`src/rtl/count_wrap_monitor.sv`:
```
// Watches an up/down counter's output and direction, counts wraps in each direction,
// flags illegal jumps and queues wrap/jump events in a small first-word-fall-through FIFO.
module count_wrap_monitor #(
  parameter int CNT_W      = 4,
  parameter int WRAP_W     = 8,
  parameter int FIFO_DEPTH = 4
) (
  input  logic              clk,
  input  logic              rst,
  input  logic              en,
  input  logic [CNT_W-1:0]  cnt,
  input  logic              sel,
  input  logic              clr,
  output logic              evt_valid,
  input  logic              evt_ready,
  output logic [1:0]        evt_code,
  output logic [CNT_W-1:0]  evt_cnt,
  output logic [WRAP_W-1:0] up_wraps,
  output logic [WRAP_W-1:0] dn_wraps,
  output logic              err,
  output logic              ovf
);

  typedef enum logic {IDLE, TRACK} state_t;

  localparam int AW = (FIFO_DEPTH > 1) ? $clog2(FIFO_DEPTH) : 1;
  localparam logic [1:0]        CODE_UP  = 2'b00;
  localparam logic [1:0]        CODE_DN  = 2'b01;
  localparam logic [1:0]        CODE_ERR = 2'b10;
  localparam logic [CNT_W-1:0]  CNT_ONE  = CNT_W'(1);
  localparam logic [CNT_W-1:0]  CNT_MAX  = '1;
  localparam logic [WRAP_W-1:0] WRAP_ONE = WRAP_W'(1);
  localparam logic [WRAP_W-1:0] WRAP_MAX = '1;
  localparam logic [AW:0]       FULL_CNT = (AW+1)'(FIFO_DEPTH);
  localparam logic [AW-1:0]     PTR_ONE  = AW'(1);

  state_t             state_q, state_d;
  logic [CNT_W-1:0]   prevCnt_q, prevCnt_d;
  logic               prevSel_q, prevSel_d;
  logic [WRAP_W-1:0]  upWraps_q, upWraps_d;
  logic [WRAP_W-1:0]  dnWraps_q, dnWraps_d;
  logic               err_q, err_d;
  logic               ovf_q, ovf_d;
  logic [AW-1:0]      wrPtr_q, wrPtr_d;
  logic [AW-1:0]      rdPtr_q, rdPtr_d;
  logic [AW:0]        count_q, count_d;
  logic [1:0]         codeMem_q [FIFO_DEPTH];
  logic [CNT_W-1:0]   cntMem_q  [FIFO_DEPTH];

  logic               push, pushOk, pop, full;
  logic [1:0]         pushCode;

  assign full      = (count_q == FULL_CNT);
  assign evt_valid = (count_q != '0);
  assign pop       = evt_valid && evt_ready;
  assign evt_code  = evt_valid ? codeMem_q[rdPtr_q] : 2'b00;
  assign evt_cnt   = evt_valid ? cntMem_q[rdPtr_q] : '0;
  assign up_wraps  = upWraps_q;
  assign dn_wraps  = dnWraps_q;
  assign err       = err_q;
  assign ovf       = ovf_q;

  // Step classification against the previous sample, plus FIFO bookkeeping
  always_comb begin
    state_d   = state_q;
    prevCnt_d = prevCnt_q;
    prevSel_d = prevSel_q;
    upWraps_d = upWraps_q;
    dnWraps_d = dnWraps_q;
    err_d     = err_q;
    ovf_d     = ovf_q;
    push      = 1'b0;
    pushCode  = CODE_UP;
    case (state_q)
      IDLE: begin
        if (en) begin
          state_d   = TRACK;
          prevCnt_d = cnt;
          prevSel_d = sel;
        end
      end
      TRACK: begin
        if (en) begin
          prevCnt_d = cnt;
          prevSel_d = sel;
          if (cnt != prevCnt_q) begin
            if (prevSel_q && (cnt == prevCnt_q + CNT_ONE)) begin
              if (prevCnt_q == CNT_MAX) begin
                push     = 1'b1;
                pushCode = CODE_UP;
                if (upWraps_q != WRAP_MAX) upWraps_d = upWraps_q + WRAP_ONE;
              end
            end else if (!prevSel_q && (cnt == prevCnt_q - CNT_ONE)) begin
              if (prevCnt_q == '0) begin
                push     = 1'b1;
                pushCode = CODE_DN;
                if (dnWraps_q != WRAP_MAX) dnWraps_d = dnWraps_q + WRAP_ONE;
              end
            end else begin
              push     = 1'b1;
              pushCode = CODE_ERR;
              err_d    = 1'b1;
            end
          end
        end
      end
    endcase

    // A full FIFO still accepts a push when the head leaves in the same cycle
    pushOk = push && (!full || pop);
    if (push && full && !pop) ovf_d = 1'b1;
    wrPtr_d = pushOk ? wrPtr_q + PTR_ONE : wrPtr_q;
    rdPtr_d = pop ? rdPtr_q + PTR_ONE : rdPtr_q;
    count_d = count_q;
    if (pushOk && !pop) count_d = count_q + 1'b1;
    else if (!pushOk && pop) count_d = count_q - 1'b1;
  end

  always_ff @(posedge clk) begin
    if (rst || clr) begin
      state_q   <= IDLE;
      prevCnt_q <= '0;
      prevSel_q <= 1'b0;
      upWraps_q <= '0;
      dnWraps_q <= '0;
      err_q     <= 1'b0;
      ovf_q     <= 1'b0;
      wrPtr_q   <= '0;
      rdPtr_q   <= '0;
      count_q   <= '0;
    end else begin
      state_q   <= state_d;
      prevCnt_q <= prevCnt_d;
      prevSel_q <= prevSel_d;
      upWraps_q <= upWraps_d;
      dnWraps_q <= dnWraps_d;
      err_q     <= err_d;
      ovf_q     <= ovf_d;
      wrPtr_q   <= wrPtr_d;
      rdPtr_q   <= rdPtr_d;
      count_q   <= count_d;
    end
  end

  // Storage needs no reset; the outputs are masked while the FIFO is empty
  always_ff @(posedge clk) begin
    if (pushOk) begin
      codeMem_q[wrPtr_q] <= pushCode;
      cntMem_q[wrPtr_q]  <= cnt;
    end
  end

endmodule
```
`config.mk`:
```
export PLATFORM = asap7
export DESIGN_NAME = count_wrap_monitor
export DESIGN_NICKNAME = d
export VERILOG_FILES = /design/src/rtl/count_wrap_monitor.sv
export SDC_FILE = /design/constraint.sdc
export NUM_CORES = 1
export LEC_CHECK = 0
export ABC_AREA = 1
export ABC_CLOCK_PERIOD_IN_PS = 630
export BUFFER_PORTS_ARGS = -buffer_cell BUFx2_ASAP7_75t_R
export CAP_MARGIN = 20
export CORE_AREA = 1 1 11.7 11.9
export CORNER = WC
export DETAILED_ROUTE_END_ITERATION = 8
export DIE_AREA = 0 0 12.7 12.9
export PLACE_DENSITY_LB_ADDON = 0.08
export SLEW_MARGIN = 30
export SYNTH_ARGS = -nofsm -noshare
export SYNTH_HDL_FRONTEND = slang
export SYNTH_SLANG_ARGS = --single-unit
```
`constraint.sdc`:
```
# times in ps, capacitances in fF
create_clock -name clk -period 630 [get_ports clk]
set_input_delay 63 -clock clk [delete_from_list [all_inputs] [get_ports clk]]
set_output_delay 63 -clock clk [all_outputs]
set_load 1 [all_outputs]
```
# Word level (Yosys, flattened, before mapping)
# Memory sizes are Yosys's and may differ from the RTL's. A register that Yosys moved wholly into a read port is not among the register bits.
# Index checks and enable logic that the tools add are counted.
# totals
ff_bits,31
latch_bits,0
ramBits,24
romBits,0
out_inout_bits,25
memories,2
# op_classes
addsub,8
mul,0
div,0
order_cmp,0
eq_ne,7
n_shift,0
mux,27
bitwise_logic,2
reduce_logical,20
# memory_table
name,depth,word_bits,rd,rd_ports_with_merged_regs,wr,line,source
cntMem_q,4,4,1,1,1,48,logic [CNT_W-1:0] cntMem_q [FIFO_DEPTH];
codeMem_q,4,2,1,1,1,47,logic [1:0] codeMem_q [FIFO_DEPTH];
# op_table
op,count
2-bit two-way mux,10
8-bit by 1-bit adder with 8-bit output (second input constant),2
8-bit != test (second input constant),2
1-bit two-way mux,13
4-bit equality test,2
1-bit logical AND,8
4-bit two-way mux,2
7-bit AND reduction,1
3-bit two-way mux,2
6-bit AND reduction,1
5-bit AND reduction,1
2-bit by 1-bit adder with 2-bit output (second input constant),2
4-bit by 1-bit adder with 4-bit output (second input constant),1
4-bit equality test (second input constant),1
1-bit zero test,4
4-bit zero test,1
4-bit != test,1
4-bit by 1-bit subtractor with 4-bit output (second input constant),1
3-bit by 1-bit adder with 3-bit output (second input constant),1
3-bit equality test (second input constant),1
3-bit nonzero test,1
3-bit by 1-bit subtractor with 3-bit output (second input constant),1
1-bit logical OR,2
1-bit NOT,2
2-bit nonzero test,1

# Depth between registers and ports, before layout
# Gate-level depths: netlist of run 1.
# logic_depth
depth_word,13
mapped_depth,14

# Worst setup path before layout of run 1
# OpenSTA, ideal clock, no wires.
# synth_timing
path_kind,register to register
startpoint,reg prevCnt_q[2]
endpoint,reg wrPtr_q[1]
setup_time_ps,28.4
arrival_time_ps,507.9
t_required_ps,601.6
setup_slack_ps,93.7
stages_incl_launch_ff,14
path_cell_list,DFFHQNx1 -> INVx1 -> NAND2x1 -> AOI21x1 -> NOR2x1 -> NAND3x2 -> NAND2x1 -> NOR2x2 -> OAI21x1 -> NOR2x2 -> AND2x4 -> BUFx12f -> NOR2x2 -> OA21x2
# synth_between
elab_chain_cells,9
# synth_lines
item,line,source
"start, declared",38,"logic [CNT_W-1:0] prevCnt_q, prevCnt_d;"
"start signal, assigned",133,prevCnt_q <= prevCnt_d;
4-bit by 1-bit subtractor with 4-bit output,93,end else if (!prevSel_q && (cnt == prevCnt_q - CNT_ONE)) begin
4-bit equality test,93,
1-bit logical AND,93,
1-bit two-way mux,93,
1-bit two-way mux,87,if (prevSel_q && (cnt == prevCnt_q + CNT_ONE)) begin
1-bit two-way mux (*),86,if (cnt != prevCnt_q) begin
1-bit two-way mux (*),83,if (en) begin
1-bit two-way mux (*),74,case (state_q)
1-bit logical AND (*),110,pushOk = push && (!full || pop);
"end signal, assigned",139,wrPtr_q <= wrPtr_d;
"end, declared",44,"logic [AW-1:0] wrPtr_q, wrPtr_d;"
# Every way passes the cells marked *; elsewhere a longest branch is shown, timed or not.
# A chain may end at the register's enable or synchronous reset.

# Worst setup path in the final report of run 1
# layout_timing
startpoint,reg prevCnt_q[0]
endpoint,reg wrPtr_q[1]
# Same word-level chain as after synthesis.

==> run summary, run 1 <==
The run finished with clean final reports. In this design, the stage delay of the slowest critical-path cell is 124 ps. The total overflow left after global routing is 0. The die height was 12.90 um; the post-synthesis instance total was 345. Once the floorplan was initialized, standard cells occupied 38.82% of the core. Power spread over the standard cell area amounts to 3771 mW/mm2.

The top cell types in the final layout, fill and taps aside, are DFFHQNx1_ASAP7_75t_R, INVx1_ASAP7_75t_R, NOR2x1_ASAP7_75t_R. In this run the most critical hold path is launched from sel. 0 antenna diodes ended up in the layout. Of the total power, combinational logic draws 14.3%.

The post-route clock skew is 5.058 ps, and the global-route usage over all layers is 6.058%. Along the worst path, the maximum fanout reaches 13. The tree built by TritonCTS fans out to 57 sinks. Compared with the post-synthesis result, the final layout area differs by 10.36%. Internal power comes to 0.0001392 W. The routability-driven placement congestion ratio is 0.5377, and the critical path buffer and inverter count is 0. Grouping stages by cell kind, the critical path spends the most delay in simple AND/OR/NAND/NOR gates. Buffers inserted to repair hold after CTS numbered 0.

The clock tree synthesis step divided the H-tree into 3 levels. After synthesis the cells add up to 44.60 um2. The run gives 3 as the first-pass iteration count of the detailed router. Net count reported at finish: 386.

The total of warnings raised by yosys is 1. Once detailed placement completed, the half-perimeter wirelength came to 552 um. Headroom to the max-slew limit came out at 54.52%. Each instance of the synthesized netlist takes up on average 0.1293 um2. The largest individual stage delay along the critical path comes from the cell DFFHQNx1_ASAP7_75t_R. In this run, the number of DRC markers left after iteration 0 of detailed routing was 49. The logs give 0 for the number of slew-limit violations in the final report and 1.827 mV for the worst IR drop on VDD. The area inside the core boundary is 114.9 um2, and the length in cells of the worst reg-to-reg path is 12.

The peak clock frequency supported by timing is 1764 MHz, and the number of buffers inserted by port buffering is 34. In the routed design, unresolved DRC markers number 0. The tools report the number of buffers inserted during clock tree synthesis as 9. The routed design uses 44 um of M4 wire.

The predominant post-synthesis flop cell is DFFHQNx1_ASAP7_75t_R. The final cell utilization of the core was 42.84%. The proportion of layout cells with a drive suffix above 1 works out to 33.33%.

Buffers added to address setup during post-CTS repair amount to 0. The final route contains 2742 vias. The worst setup path is launched from a register.

The clock passes through at most 2 buffers. Sequential cells account for 50.6% of the total power. The global-route wire length before repair was 1253 um.

The critical path endpoint category is a register. The type of the most critical hold path is in -> reg. The root cell of the clock tree was BUFx4_ASAP7_75t_R. For this design the total switching power over the nets is 0.00004573 W.

The logs give 0 for the max-capacitance violation count and 0 for the number of antenna-violating nets in the routed design. The worst-margin pin slew was 145.5 ps. In this run the count of I/O pins placed on the die edge is 35. For flop-to-flop paths, the worst setup slack is 63 ps.

The clock transition at the registers of the reported paths is 28 ps. The switching share of power was 24.64%. The number of standard-cell rows in the floorplan came out at 40. Leaving out fill and tap cells, the most frequent cell in the layout is DFFHQNx1_ASAP7_75t_R. Entering global routing, the biggest net connects 21 pins. Number of global-route vias before repair: 2674. Leakage component of the power: 625.0 nW.

The clock period minus final worst setup slack was 567.0 ps. The tools report the data required time of the worst path as 701 ps. The worst setup path category was reg -> reg. From left edge to right edge, the die measures 12.70 um. The worst register-to-register path begins at prevCnt_q[0]. STA puts the critical path data arrival time at 638 ps. The clock reaches the later pin of the worst-skew pair after 90 ps.

The final hold violation count was 0. The total length of routed M3 wires was 337 um; the detail-routed via count per cell was 5.948. In this run the critical register-to-register path is captured at wrPtr_q[1]. The floorplan step defined a die boundary enclosing 163.8 um2. After the flow finishes, the layout carries non-filler instances totaling 461. For the distinct cell type count of the synthesized netlist, the log shows 33. The worst hold path passes through 2 cells.

Setup repair after global routing left no endpoint under its margin. The post-synthesis register bit count came out at 57. The average wire per cell in the routed design was 1.649 um; the number of instances in the placed design was 445. In the final routing, the length of wire on M2 measures 346 um. For the final routed database, the setup TNS stands at 0 ps. In this run, the clock network consumes 35.1% of the power. TritonCTS built the clock tree. Setup violations remaining at the end of the flow were counted as 0. By instance count, the cell type seen most on the critical path is NAND2x1_ASAP7_75t_R. For this run, the register share of the synthesized area comes to 37.27%. The signal on the critical path passes through NOR2x1 > NAND2x1 > NAND2x1 > NAND2x1 > NAND3x2 > NAND2x1 > NOR2x2 > OAI21x1 > NOR2x2 > AND2x4 > NOR2x2 > OA21x2. After detailed routing, the total wire length is 760 um. When the netlist entered floorplanning its net count stood at 355.

The final critical path takes up 90.00% of the cycle. For the number of gates given a new drive strength after cts, the log shows 0. The worst hold path terminates at prevSel_q. Of all flip-flops after synthesis, the portion carrying an async set or reset was 0%.
## worst register-to-register path, stage delays in order, from the launching register on
cell,delay [ps]
DFFHQNx1_ASAP7_75t_R,124
NOR2x1_ASAP7_75t_R,56
NAND2x1_ASAP7_75t_R,30
NAND2x1_ASAP7_75t_R,18
NAND2x1_ASAP7_75t_R,29
NAND3x2_ASAP7_75t_R,28
NAND2x1_ASAP7_75t_R,32
NOR2x2_ASAP7_75t_R,34
OAI21x1_ASAP7_75t_R,56
NOR2x2_ASAP7_75t_R,39
AND2x4_ASAP7_75t_R,53
NOR2x2_ASAP7_75t_R,17
OA21x2_ASAP7_75t_R,32
## registers in the layout, indices dropped and copies added (netlist names), named ones only
register,flops
cntMem_q,16
codeMem_q,8
count_q,3
dn_wraps,8
err,1
ovf,1
prevCnt_q,4
prevSel_q,1
rdPtr_q,2
state_q,1
up_wraps,8
wrPtr_q,2
## worst max-delay path by stage
stage | start | endpoint | slack, ps | cells after the start
final | prevCnt_q[0] | wrPtr_q[1] | 63 | 12
after global routing | prevCnt_q[0] | wrPtr_q[1] | 40 | 12
after CTS | prevCnt_q[0] | wrPtr_q[1] | 60 | 12
after detailed placement | prevCnt_q[0] | wrPtr_q[1] | 60 | 12
after global placement | prevCnt_q[0] | wrPtr_q[1] | 69 | 12
after floorplan | prevCnt_q[2] | wrPtr_q[1] | 94 | 13
## cell type report
| class | instances | area (um2) |
|---|---|---|
| clock buffer | 15 | 1.618 |
| inverter | 44 | 1.954 |
| sequential | 57 | 16.62 |
| multi-input combinational | 226 | 23.74 |
| tap | 80 | 2.333 |
| timing repair buffer | 38 | 2.887 |
| fill | 619 | 65.67 |
| clock inverter | 1 | 0.07290 |
## synthesized netlist by cell type, types with 5 or more instances
library cell          count  area (um2)
INVx1_ASAP7_75t_R        43       1.881
NAND2x1_ASAP7_75t_R      18       1.575
NOR2x1_ASAP7_75t_R       43       3.762
OAI21x1_ASAP7_75t_R       8      0.9331
BUFx6f_ASAP7_75t_R        5      0.7290
AND3x1_ASAP7_75t_R       14       1.225
NOR2x2_ASAP7_75t_R        5      0.7290
DFFHQNx1_ASAP7_75t_R     57       16.62
OA21x2_ASAP7_75t_R       23       2.347
XOR2x2_ASAP7_75t_R        5      0.8019
AND2x2_ASAP7_75t_R       11      0.9623
AO21x1_ASAP7_75t_R       41       3.587
BUFx2_ASAP7_75t_R         7      0.5103
AO21x2_ASAP7_75t_R       15       1.531
AOI21x1_ASAP7_75t_R      16       1.866
## power groups by stage
stage	logic (W)	clock network, W	registers (W)
floorplan	0.0000247	0	0.0000964
global placement	0.0000264	0	0.0000971
detailed placement	0.0000268	0	0.0000971
CTS	0.0000269	0.0000665	0.0000939
global route	0.0000280	0.0000698	0.0000941
finish	0.0000265	0.0000651	0.0000939
## metrics by stage
step	power [W]	hold WS, ps	setup WS [ps]	cell area [um2]
floorplan	0.0001211	75.58	93.72	44.60
global placement	0.0001236	77.88	68.67	47.27
detailed placement	0.0001239	77.98	60.23	47.53
CTS	0.0001874	5.624	60.28	49.22
global route	0.0001919	0.9180	40.41	49.22
finish	0.0001856	9.140	62.97	49.22
## layer usage
metal,part of all wire [%],vias to the layer above,GRT usage (%)
M6,0,0,0
M5,4.1,0,2.675
M3,44,72,11.01
M1,-,1179,-
M4,5.8,33,2.838
M7,0,-,0
M2,46,1458,13.40
## kinds of logic after synthesis
logic type                Yosys count  synth area share [%]
and+or+nand+nor                   107                 24.45
AOI/OAI and AO/OA                 109                 25.11
xor gates and xnor gates           10                 3.661
buffers and inverters              62                 9.513
DFF                                57                 37.27
Power figures use the tool's default switching activity.
==> run 2, diff against run 1 <==
CELL_PAD_IN_SITES_DETAIL_PLACEMENT = 0   (was default)
CELL_PAD_IN_SITES_GLOBAL_PLACEMENT = 2   (was default)
CORE_AREA = 1 1 11.8 12   (was 1 1 11.7 11.9)
DIE_AREA = 0 0 12.8 13   (was 0 0 12.7 12.9)
==> run 2 against run 1 <==
Effect of this change:
- clock skew up 0.69 ps
- register-to-register slack is essentially flat
- sequential cell count is the same
- combinational power about the same
- worst hold slack got worse by 1.3 ps
- non-clock buffer count unchanged
- largest power group unchanged
- via count up 0.55%
- core utilization is 0.51 points lower
- sequential share of layout area up 0.060 points
- maximum frequency is 0.12% higher
- design area decreased by 0.18%
- critical endpoint unchanged
- worst setup slack better by 0.70 ps
==> run summary, run 2 (same netlist as run 1, synthesis figures left out) <==
The worst setup path is launched from a register. The final hold violation count is 0, and the number of buffers inserted by port buffering is 34. Net switching is 24.73% of the power.

The library cells used most frequently in the layout, excluding fill and tap cells, are DFFHQNx1_ASAP7_75t_R, INVx1_ASAP7_75t_R, NOR2x1_ASAP7_75t_R. Dividing the final minimum period by the clock period gives 89.89%. After clock tree synthesis, the repair step resized 0 gates. Internal power comes to 0.0001392 W.

The worst path in the final design needs a cycle of 566.3 ps, including I/O delays and setup. The tools report the worst-case clock buffer depth as 2. For the net count reported at finish, the log shows 386. The number of standard-cell rows in the floorplan was 40; the die area was 166.4 um2. Using the TritonRoute via totals, the vias-per-cell ratio works out to 5.980. The setup slack at placement was 62.74 ps. The region available for standard cell placement spans 116.1 um2. Entering global routing, the biggest net connects 20 pins. Across every metal layer, demand over resource in global routing totals 6.133%. The number of buffers inserted during clock tree synthesis is 9, and the average wire per cell in the routed design is 1.690 um. Routability-driven placement congestion ratio: 0.5089. Proportion of power drawn by the clock network: 35.2%. Measured along the y axis, the die boundary spans 13 um. Once detail routing completed, the nets flagged for antenna violations numbered 0. In this run the post-CTS setup repair buffer count came out at 0. The number of antenna diodes in the final layout is 0. After legalization and detailed placement, the total HPWL measured 572.7 um.

The run gives 0 as the max-capacitance violation count. The data arrival time of the critical path was 636 ps. Worst-margin pin slew: 151.4 ps. The number of hold buffers added after CTS was 0.

The type of the most critical hold path was in -> reg. In this run the power density over the cells is 3780 mW/mm2. Per report_power, the combinational group accounts for 14.3% of the total.

IR analysis of the VDD net gives a maximum drop of 1.669 mV. The relative slew slack is 52.69%. The clock sink count was 57; the width of the die was 12.80 um.

The initial utilization of the core area, before any placement, comes to 38.43%. The number of slew-limit violations in the final report was 0; the latest clock arrival within the worst-skew pair was 89 ps. The logs give 2712 for the number of global-route vias before repair and 0 for the total of endpoints with negative setup slack in the final report. Length of routed M4 wiring: 41 um.

The worst setup path category is reg -> reg. Leaving out fill and tap cells, the most frequent cell in the layout is DFFHQNx1_ASAP7_75t_R. The post-route netlist has 33.33% of its cells at a drive strength greater than 1. For the final routed database, the setup TNS stands at 0 ps.

The run finished with clean final reports. The logs give 1280 um for the global-route wire length before repair and 1766 MHz for the peak clock frequency supported by timing. After detailed routing, the wire length on M2 is 349 um. The logs give 3 for the number of levels in the clock H-tree and 0 for the detailed-route DRC error count. TritonCTS built the clock tree. Setup slack on the critical path of the routed design comes to 63.67 ps.

Summed over all cells, the static leakage comes to 623.0 nW. Critical path endpoint category: a register. The detailed router placed 2757 vias in this run. Clock-pin slew was measured on the worst setup and hold paths at 31 ps. Before antenna repair, the detailed router went through 2 iterations. The detailed router finished its first iteration with 43 violations. For this design the top-level I/O count stands at 35. The switching component of the power was 0.00004593 W. The register with the most flip-flops in the layout has 16 of them. The run gives 358 um as the total length of routed M3 wires.

Counting flops per register, the top entry is cntMem_q. In this run the worst path has a maximum fanout of 13. Registers are responsible for 50.5% of the overall power. Setup repair after global routing left no endpoint under its margin.

The tools report the root cell of the clock tree as BUFx4_ASAP7_75t_R. Wires add up to 779 um. Compared with the post-synthesis result, the final layout area differs by 10.17%.

At the worst endpoint, the required time is 699 ps. For this run the aggregate overflow at the end of global routing stands at 0. The clock arrives with 5.749 ps of skew.
-- run 2: final cells by class --
| class | count | area [um2] |
|---|---|---|
| clock inverter | 1 | 0.07290 |
| fill | 608 | 66.92 |
| sequential | 57 | 16.62 |
| multi-input combinational | 226 | 23.74 |
| inverter | 44 | 1.954 |
| tap | 80 | 2.333 |
| clock buffer | 15 | 1.618 |
| timing repair buffer | 38 | 2.799 |
-- run 2: worst paths after layout --
| check | startpoint | endpoint | slack [ps] | cells after the start |
|---|---|---|---|---|
| worst min-delay path | sel | prevSel_q | 8 | 2 |
| worst max-delay path | prevCnt_q[0] | wrPtr_q[1] | 64 | 12 |
| worst min register to register | up_wraps[6] | up_wraps[6] | 78 | 1 |
| worst max register to register | prevCnt_q[0] | wrPtr_q[1] | 64 | 12 |
-- run 2: power groups by stage --
stage	combinational, W	clock (W)	sequential [W]
global placement	0.0000266	0	0.0000972
CTS	0.0000268	0.0000669	0.0000939
finish	0.0000265	0.0000654	0.0000939
global route	0.0000280	0.0000697	0.0000941
floorplan	0.0000247	0	0.0000964
detailed placement	0.0000267	0	0.0000971
-- run 2: critical path, stage by stage, from the launching register on --
cell and delay (ps):
DFFHQNx1_ASAP7_75t_R 125, NOR2x1_ASAP7_75t_R 56, NAND2x1_ASAP7_75t_R 29, NAND2x1_ASAP7_75t_R 18, NAND2x1_ASAP7_75t_R 29, NAND3x2_ASAP7_75t_R 28, NAND2x1_ASAP7_75t_R 31, NOR2x2_ASAP7_75t_R 34
OAI21x1_ASAP7_75t_R 55, NOR2x2_ASAP7_75t_R 38, AND2x4_ASAP7_75t_R 52, NOR2x2_ASAP7_75t_R 17, OA21x2_ASAP7_75t_R 32
-- run 2: metal layers --
metal / global-route usage (%) / vias to the layer above / share of wire, %
M5: 2.661 / 2 / 3.7
M2: 13.61 / 1477 / 45
M6: 0 / 0 / 0
M1: - / 1176 / -
M7: 0 / - / 0
M3: 11.80 / 75 / 46
M4: 2.010 / 27 / 5.3
-- run 2: through the flow --
step | std cells | util [%] | hold slack (ps) | area [um2] | total power (W)
CTS | 461 | 42.34 | 4.904 | 49.13 | 0.0001877
detailed placement | 445 | 40.88 | 78.74 | 47.44 | 0.0001238
floorplan | 345 | - | 75.58 | 44.60 | 0.0001211
finish | 461 | 42.34 | 7.862 | 49.13 | 0.0001857
global placement | 443 | 40.73 | 77.44 | 47.27 | 0.0001237
global route | 461 | 42.34 | 2.749 | 49.13 | 0.0001918
==> run 3, diff against run 2 <==
ABC_AREA = default   (was 1)
CORE_AREA = 1 1 11.7 11.9   (was 1 1 11.8 12)
DIE_AREA = 0 0 12.7 12.9   (was 0 0 12.8 13)
==> run 3 against run 2 <==
Effect of this change:
- sequential share of layout area is 1.1 points higher
- synthesized cell count is 3.5% lower
- clock power is 2% higher
- count of clock-buffer cells in the layout stayed put
- first-iteration DRC count is 4.7% lower
==> run summary, run 3 <==
Summing over every cut layer, the via total after detailed routing is 2699. Once the floorplan was initialized, standard cells occupied 36.89% of the core. Die height: 12.90 um.

The antenna diode count was 0. The detail route stage leaves a number of antenna-violating nets equal to 0. In the final layout, the share of cells above drive strength 1 is 42.01%.

The logs give 41.42% for the final cell utilization of the core and 0 for the buffers inserted during post-CTS setup optimization. The number of flip-flops under the largest register name was 16. The flow ran to the end, and the final reports show no timing, DRC or antenna violations.

The number of levels in the clock H-tree is 3, and the fraction of M2 tracks used by global routing is 13.11%. Dividing total power by cell area gives a power density of 3860 mW/mm2. The dominant cell type by area after synthesis was DFFHQNx1_ASAP7_75t_R. The placed wire-length estimate after detailed placement was 529.1 um; the relative area change from synthesis to final layout was 12.28%.

The final hold violation count came out at 0. Dividing the detail-routed wire length by the instance count gives 1.626 um. Synthesized cell area: 42.38 um2. The worst-margin pin slew works out to 153.4 ps.

Counting every sink on the clock net gives 57. Synthesis produced 333 cells. The final critical path takes up 91.83% of the cycle. Routability-driven placement congestion ratio: 0.5193. The worst-case clock buffer depth came out at 2.

The tools report the post-synthesis net count as 343. For the total of hold buffers inserted after clock tree synthesis, the log shows 0. The worst setup path is launched from a register.

The logs give 0 for the detailed-route DRC error count and 1.392 mV for the worst IR drop on VDD. The mean cell area of the mapped netlist was 0.1273 um2; the data required time of the worst path was 699 ps. The tightest min-delay check is of the in -> reg type. The die area was 163.8 um2.

Sorting the synthesized cells by area gives the leading types as DFFHQNx1_ASAP7_75t_R, NAND2x1_ASAP7_75t_R, OA21x2_ASAP7_75t_R. In the global route stage, M3 resource usage came out at 11.11%. The initialized floorplan defines 40 standard-cell rows.

In the layout the commonest cells are DFFHQNx1_ASAP7_75t_R, BUFx2_ASAP7_75t_R, INVx1_ASAP7_75t_R. Detail-routed via count per cell: 6.011. The predominant post-synthesis flop cell is DFFHQNx1_ASAP7_75t_R. CTS placed an instance of BUFx4_ASAP7_75t_R at the clock tree root.

The first detailed-routing pass ran for 3 iterations. Clock skew on the completed layout was measured at 5.806 ps. The number of global-route vias before repair was 2632; the peak clock frequency supported by timing was 1728 MHz.

Sum of routed wire length over all layers: 730 um. The number of instances in the placed design was 433. The share of the Yosys chip area taken by registers is 39.22%. After global routing the overflow that remains totals 0. OpenSTA, run right after detailed placement, puts the worst setup slack at 48.81 ps.

The final-layout fill cell count was 638. The final layout contains 374 nets. The tools report the number of slew-limit violations in the final report as 0.

The most frequently used cell type in the post-synthesis netlist was DFFHQNx1_ASAP7_75t_R. The largest net degree at the start of global routing was 30. Setup repair after global routing left no endpoint under its margin. Global routing consumed, on the M4 layer, 1.876% of the routing resources. STA puts the critical path data arrival time at 648 ps. After the first detailed-routing iteration, the DRC count stood at 41. After synthesis, the largest area contributor takes up 39.22% of total cell area. The tools report the worst hold slack as 21.14 ps.

After clock tree synthesis, the clock-pin slew on the worst setup and hold paths is 30 ps. In this run the most used layer during global routing was M2. The run gives 89 ps as the latest clock arrival within the worst-skew pair.

Once layout is complete, the cells apart from fillers number 449. Global-route usage over all layers: 5.895%. In the synthesized netlist the async set-or-reset flop fraction comes to 0%. TritonCTS built the clock tree.

TritonCTS created 9 clock buffers. The worst setup path is captured at a register. In this run the worst path has a maximum fanout of 9. Max-capacitance violation count: 0. The logs give 51.44 ps for the worst-case setup margin in the final layout and 114.9 um2 for the area inside the core boundary. The worst path in the final design needs a cycle of 578.6 ps, including I/O delays and setup.

The distinct cell type count of the synthesized netlist is 29, and the relative slew slack is 52.06%. For the final sum of negative setup slack, the log shows 0 ps. The register with the most flip-flops is cntMem_q. Global-route wire length before repair: 1218 um. The width of the die came out at 12.70 um. By count the netlist is led by DFFHQNx1_ASAP7_75t_R, INVx1_ASAP7_75t_R, NAND2x1_ASAP7_75t_R. The analysis attributes to cell leakage a power of 624.9 nW. Input and output buffers added on the ports amount to 34. After synthesis the netlist holds a flip-flop and latch count of 57.

The tools report the total of warnings raised by yosys as 1. The tools report the top-level I/O count as 35. Setup violations remaining at the end of the flow were counted as 0. Gates resized during post-CTS repair numbered 0. Worst setup path category: reg -> reg.

The most common cell after layout, fill and taps aside was DFFHQNx1_ASAP7_75t_R.
-- run 3: cell types whose count changed in the layout (fill, tap and decap cells not counted), sizes merged, moves of 7 or more --
cell,change
AO21,-46
NOR2,-33
NAND2,+25
OA211,+20
AOI21,-16
OA21,+12
XNOR2,+9
BUF,+7
OR3,+7
OR4,+7
-- run 3: layout make-up --
class,instances,area (um2),area share (%)
clock buffer,15,1.662,3.493
clock inverter,1,0.07290,0.1532
inverter,45,1.968,4.136
multi-input combinational,206,21.64,45.47
sequential,57,16.62,34.93
tap,80,2.333,4.902
timing repair buffer,45,3.295,6.924
-- run 3: report_power, final --
| part | leakage [nW] | internal (W) | switching, W |
|---|---|---|---|
| clock | 29.1 | 0.0000367 | 0.0000302 |
| combinational | 434 | 0.0000134 | 0.00000887 |
| sequential | 162 | 0.0000905 | 0.00000331 |
-- run 3: worst max-delay path, stage by stage (launching register included) --
cell	delay [ps]
DFFHQNx1_ASAP7_75t_R	110
XNOR2x2_ASAP7_75t_R	73
OR4x2_ASAP7_75t_R	67
AND3x1_ASAP7_75t_R	41
AND5x2_ASAP7_75t_R	46
AOI211x1_ASAP7_75t_R	47
BUFx3_ASAP7_75t_R	59
AND3x1_ASAP7_75t_R	50
OA211x2_ASAP7_75t_R	43
AO21x1_ASAP7_75t_R	24
-- run 3: worst paths after layout --
kind | startpoint | end | slack (ps) | cells after the start
max | prevCnt_q[3] | count_q[1] | 51 | 9
max reg2reg | prevCnt_q[3] | count_q[1] | 51 | 9
min | sel | prevSel_q | 21 | 2
min reg2reg | codeMem_q[2][1] | codeMem_q[2][1] | 98 | 2
-- run 3: through the flow --
stage                     power (W)  cell area, um2
after CTS                 0.0001858           47.59
after floorplan           0.0001172           42.38
after detailed placement  0.0001200           45.85
final                     0.0001837           47.59
after global placement    0.0001201           45.85
after global routing      0.0001901           47.59
-- run 3: cell families after synthesis --
logic type	after synthesis	synth area share, %
flops	57	39.22
compound gates	79	20.64
xor+xnor	14	5.366
buf+inv	70	9.735
simple gates	113	25.04
-- run 3: per-layer routing --
metal / up-vias / share of wire [%] / wire, um
M7: - / 0 / 0
M1: 1147 / - / -
M2: 1440 / 45 / 326
M6: 0 / 0 / 0
M3: 81 / 46 / 335
M5: 0 / 4.1 / 30
M4: 31 / 5.2 / 38
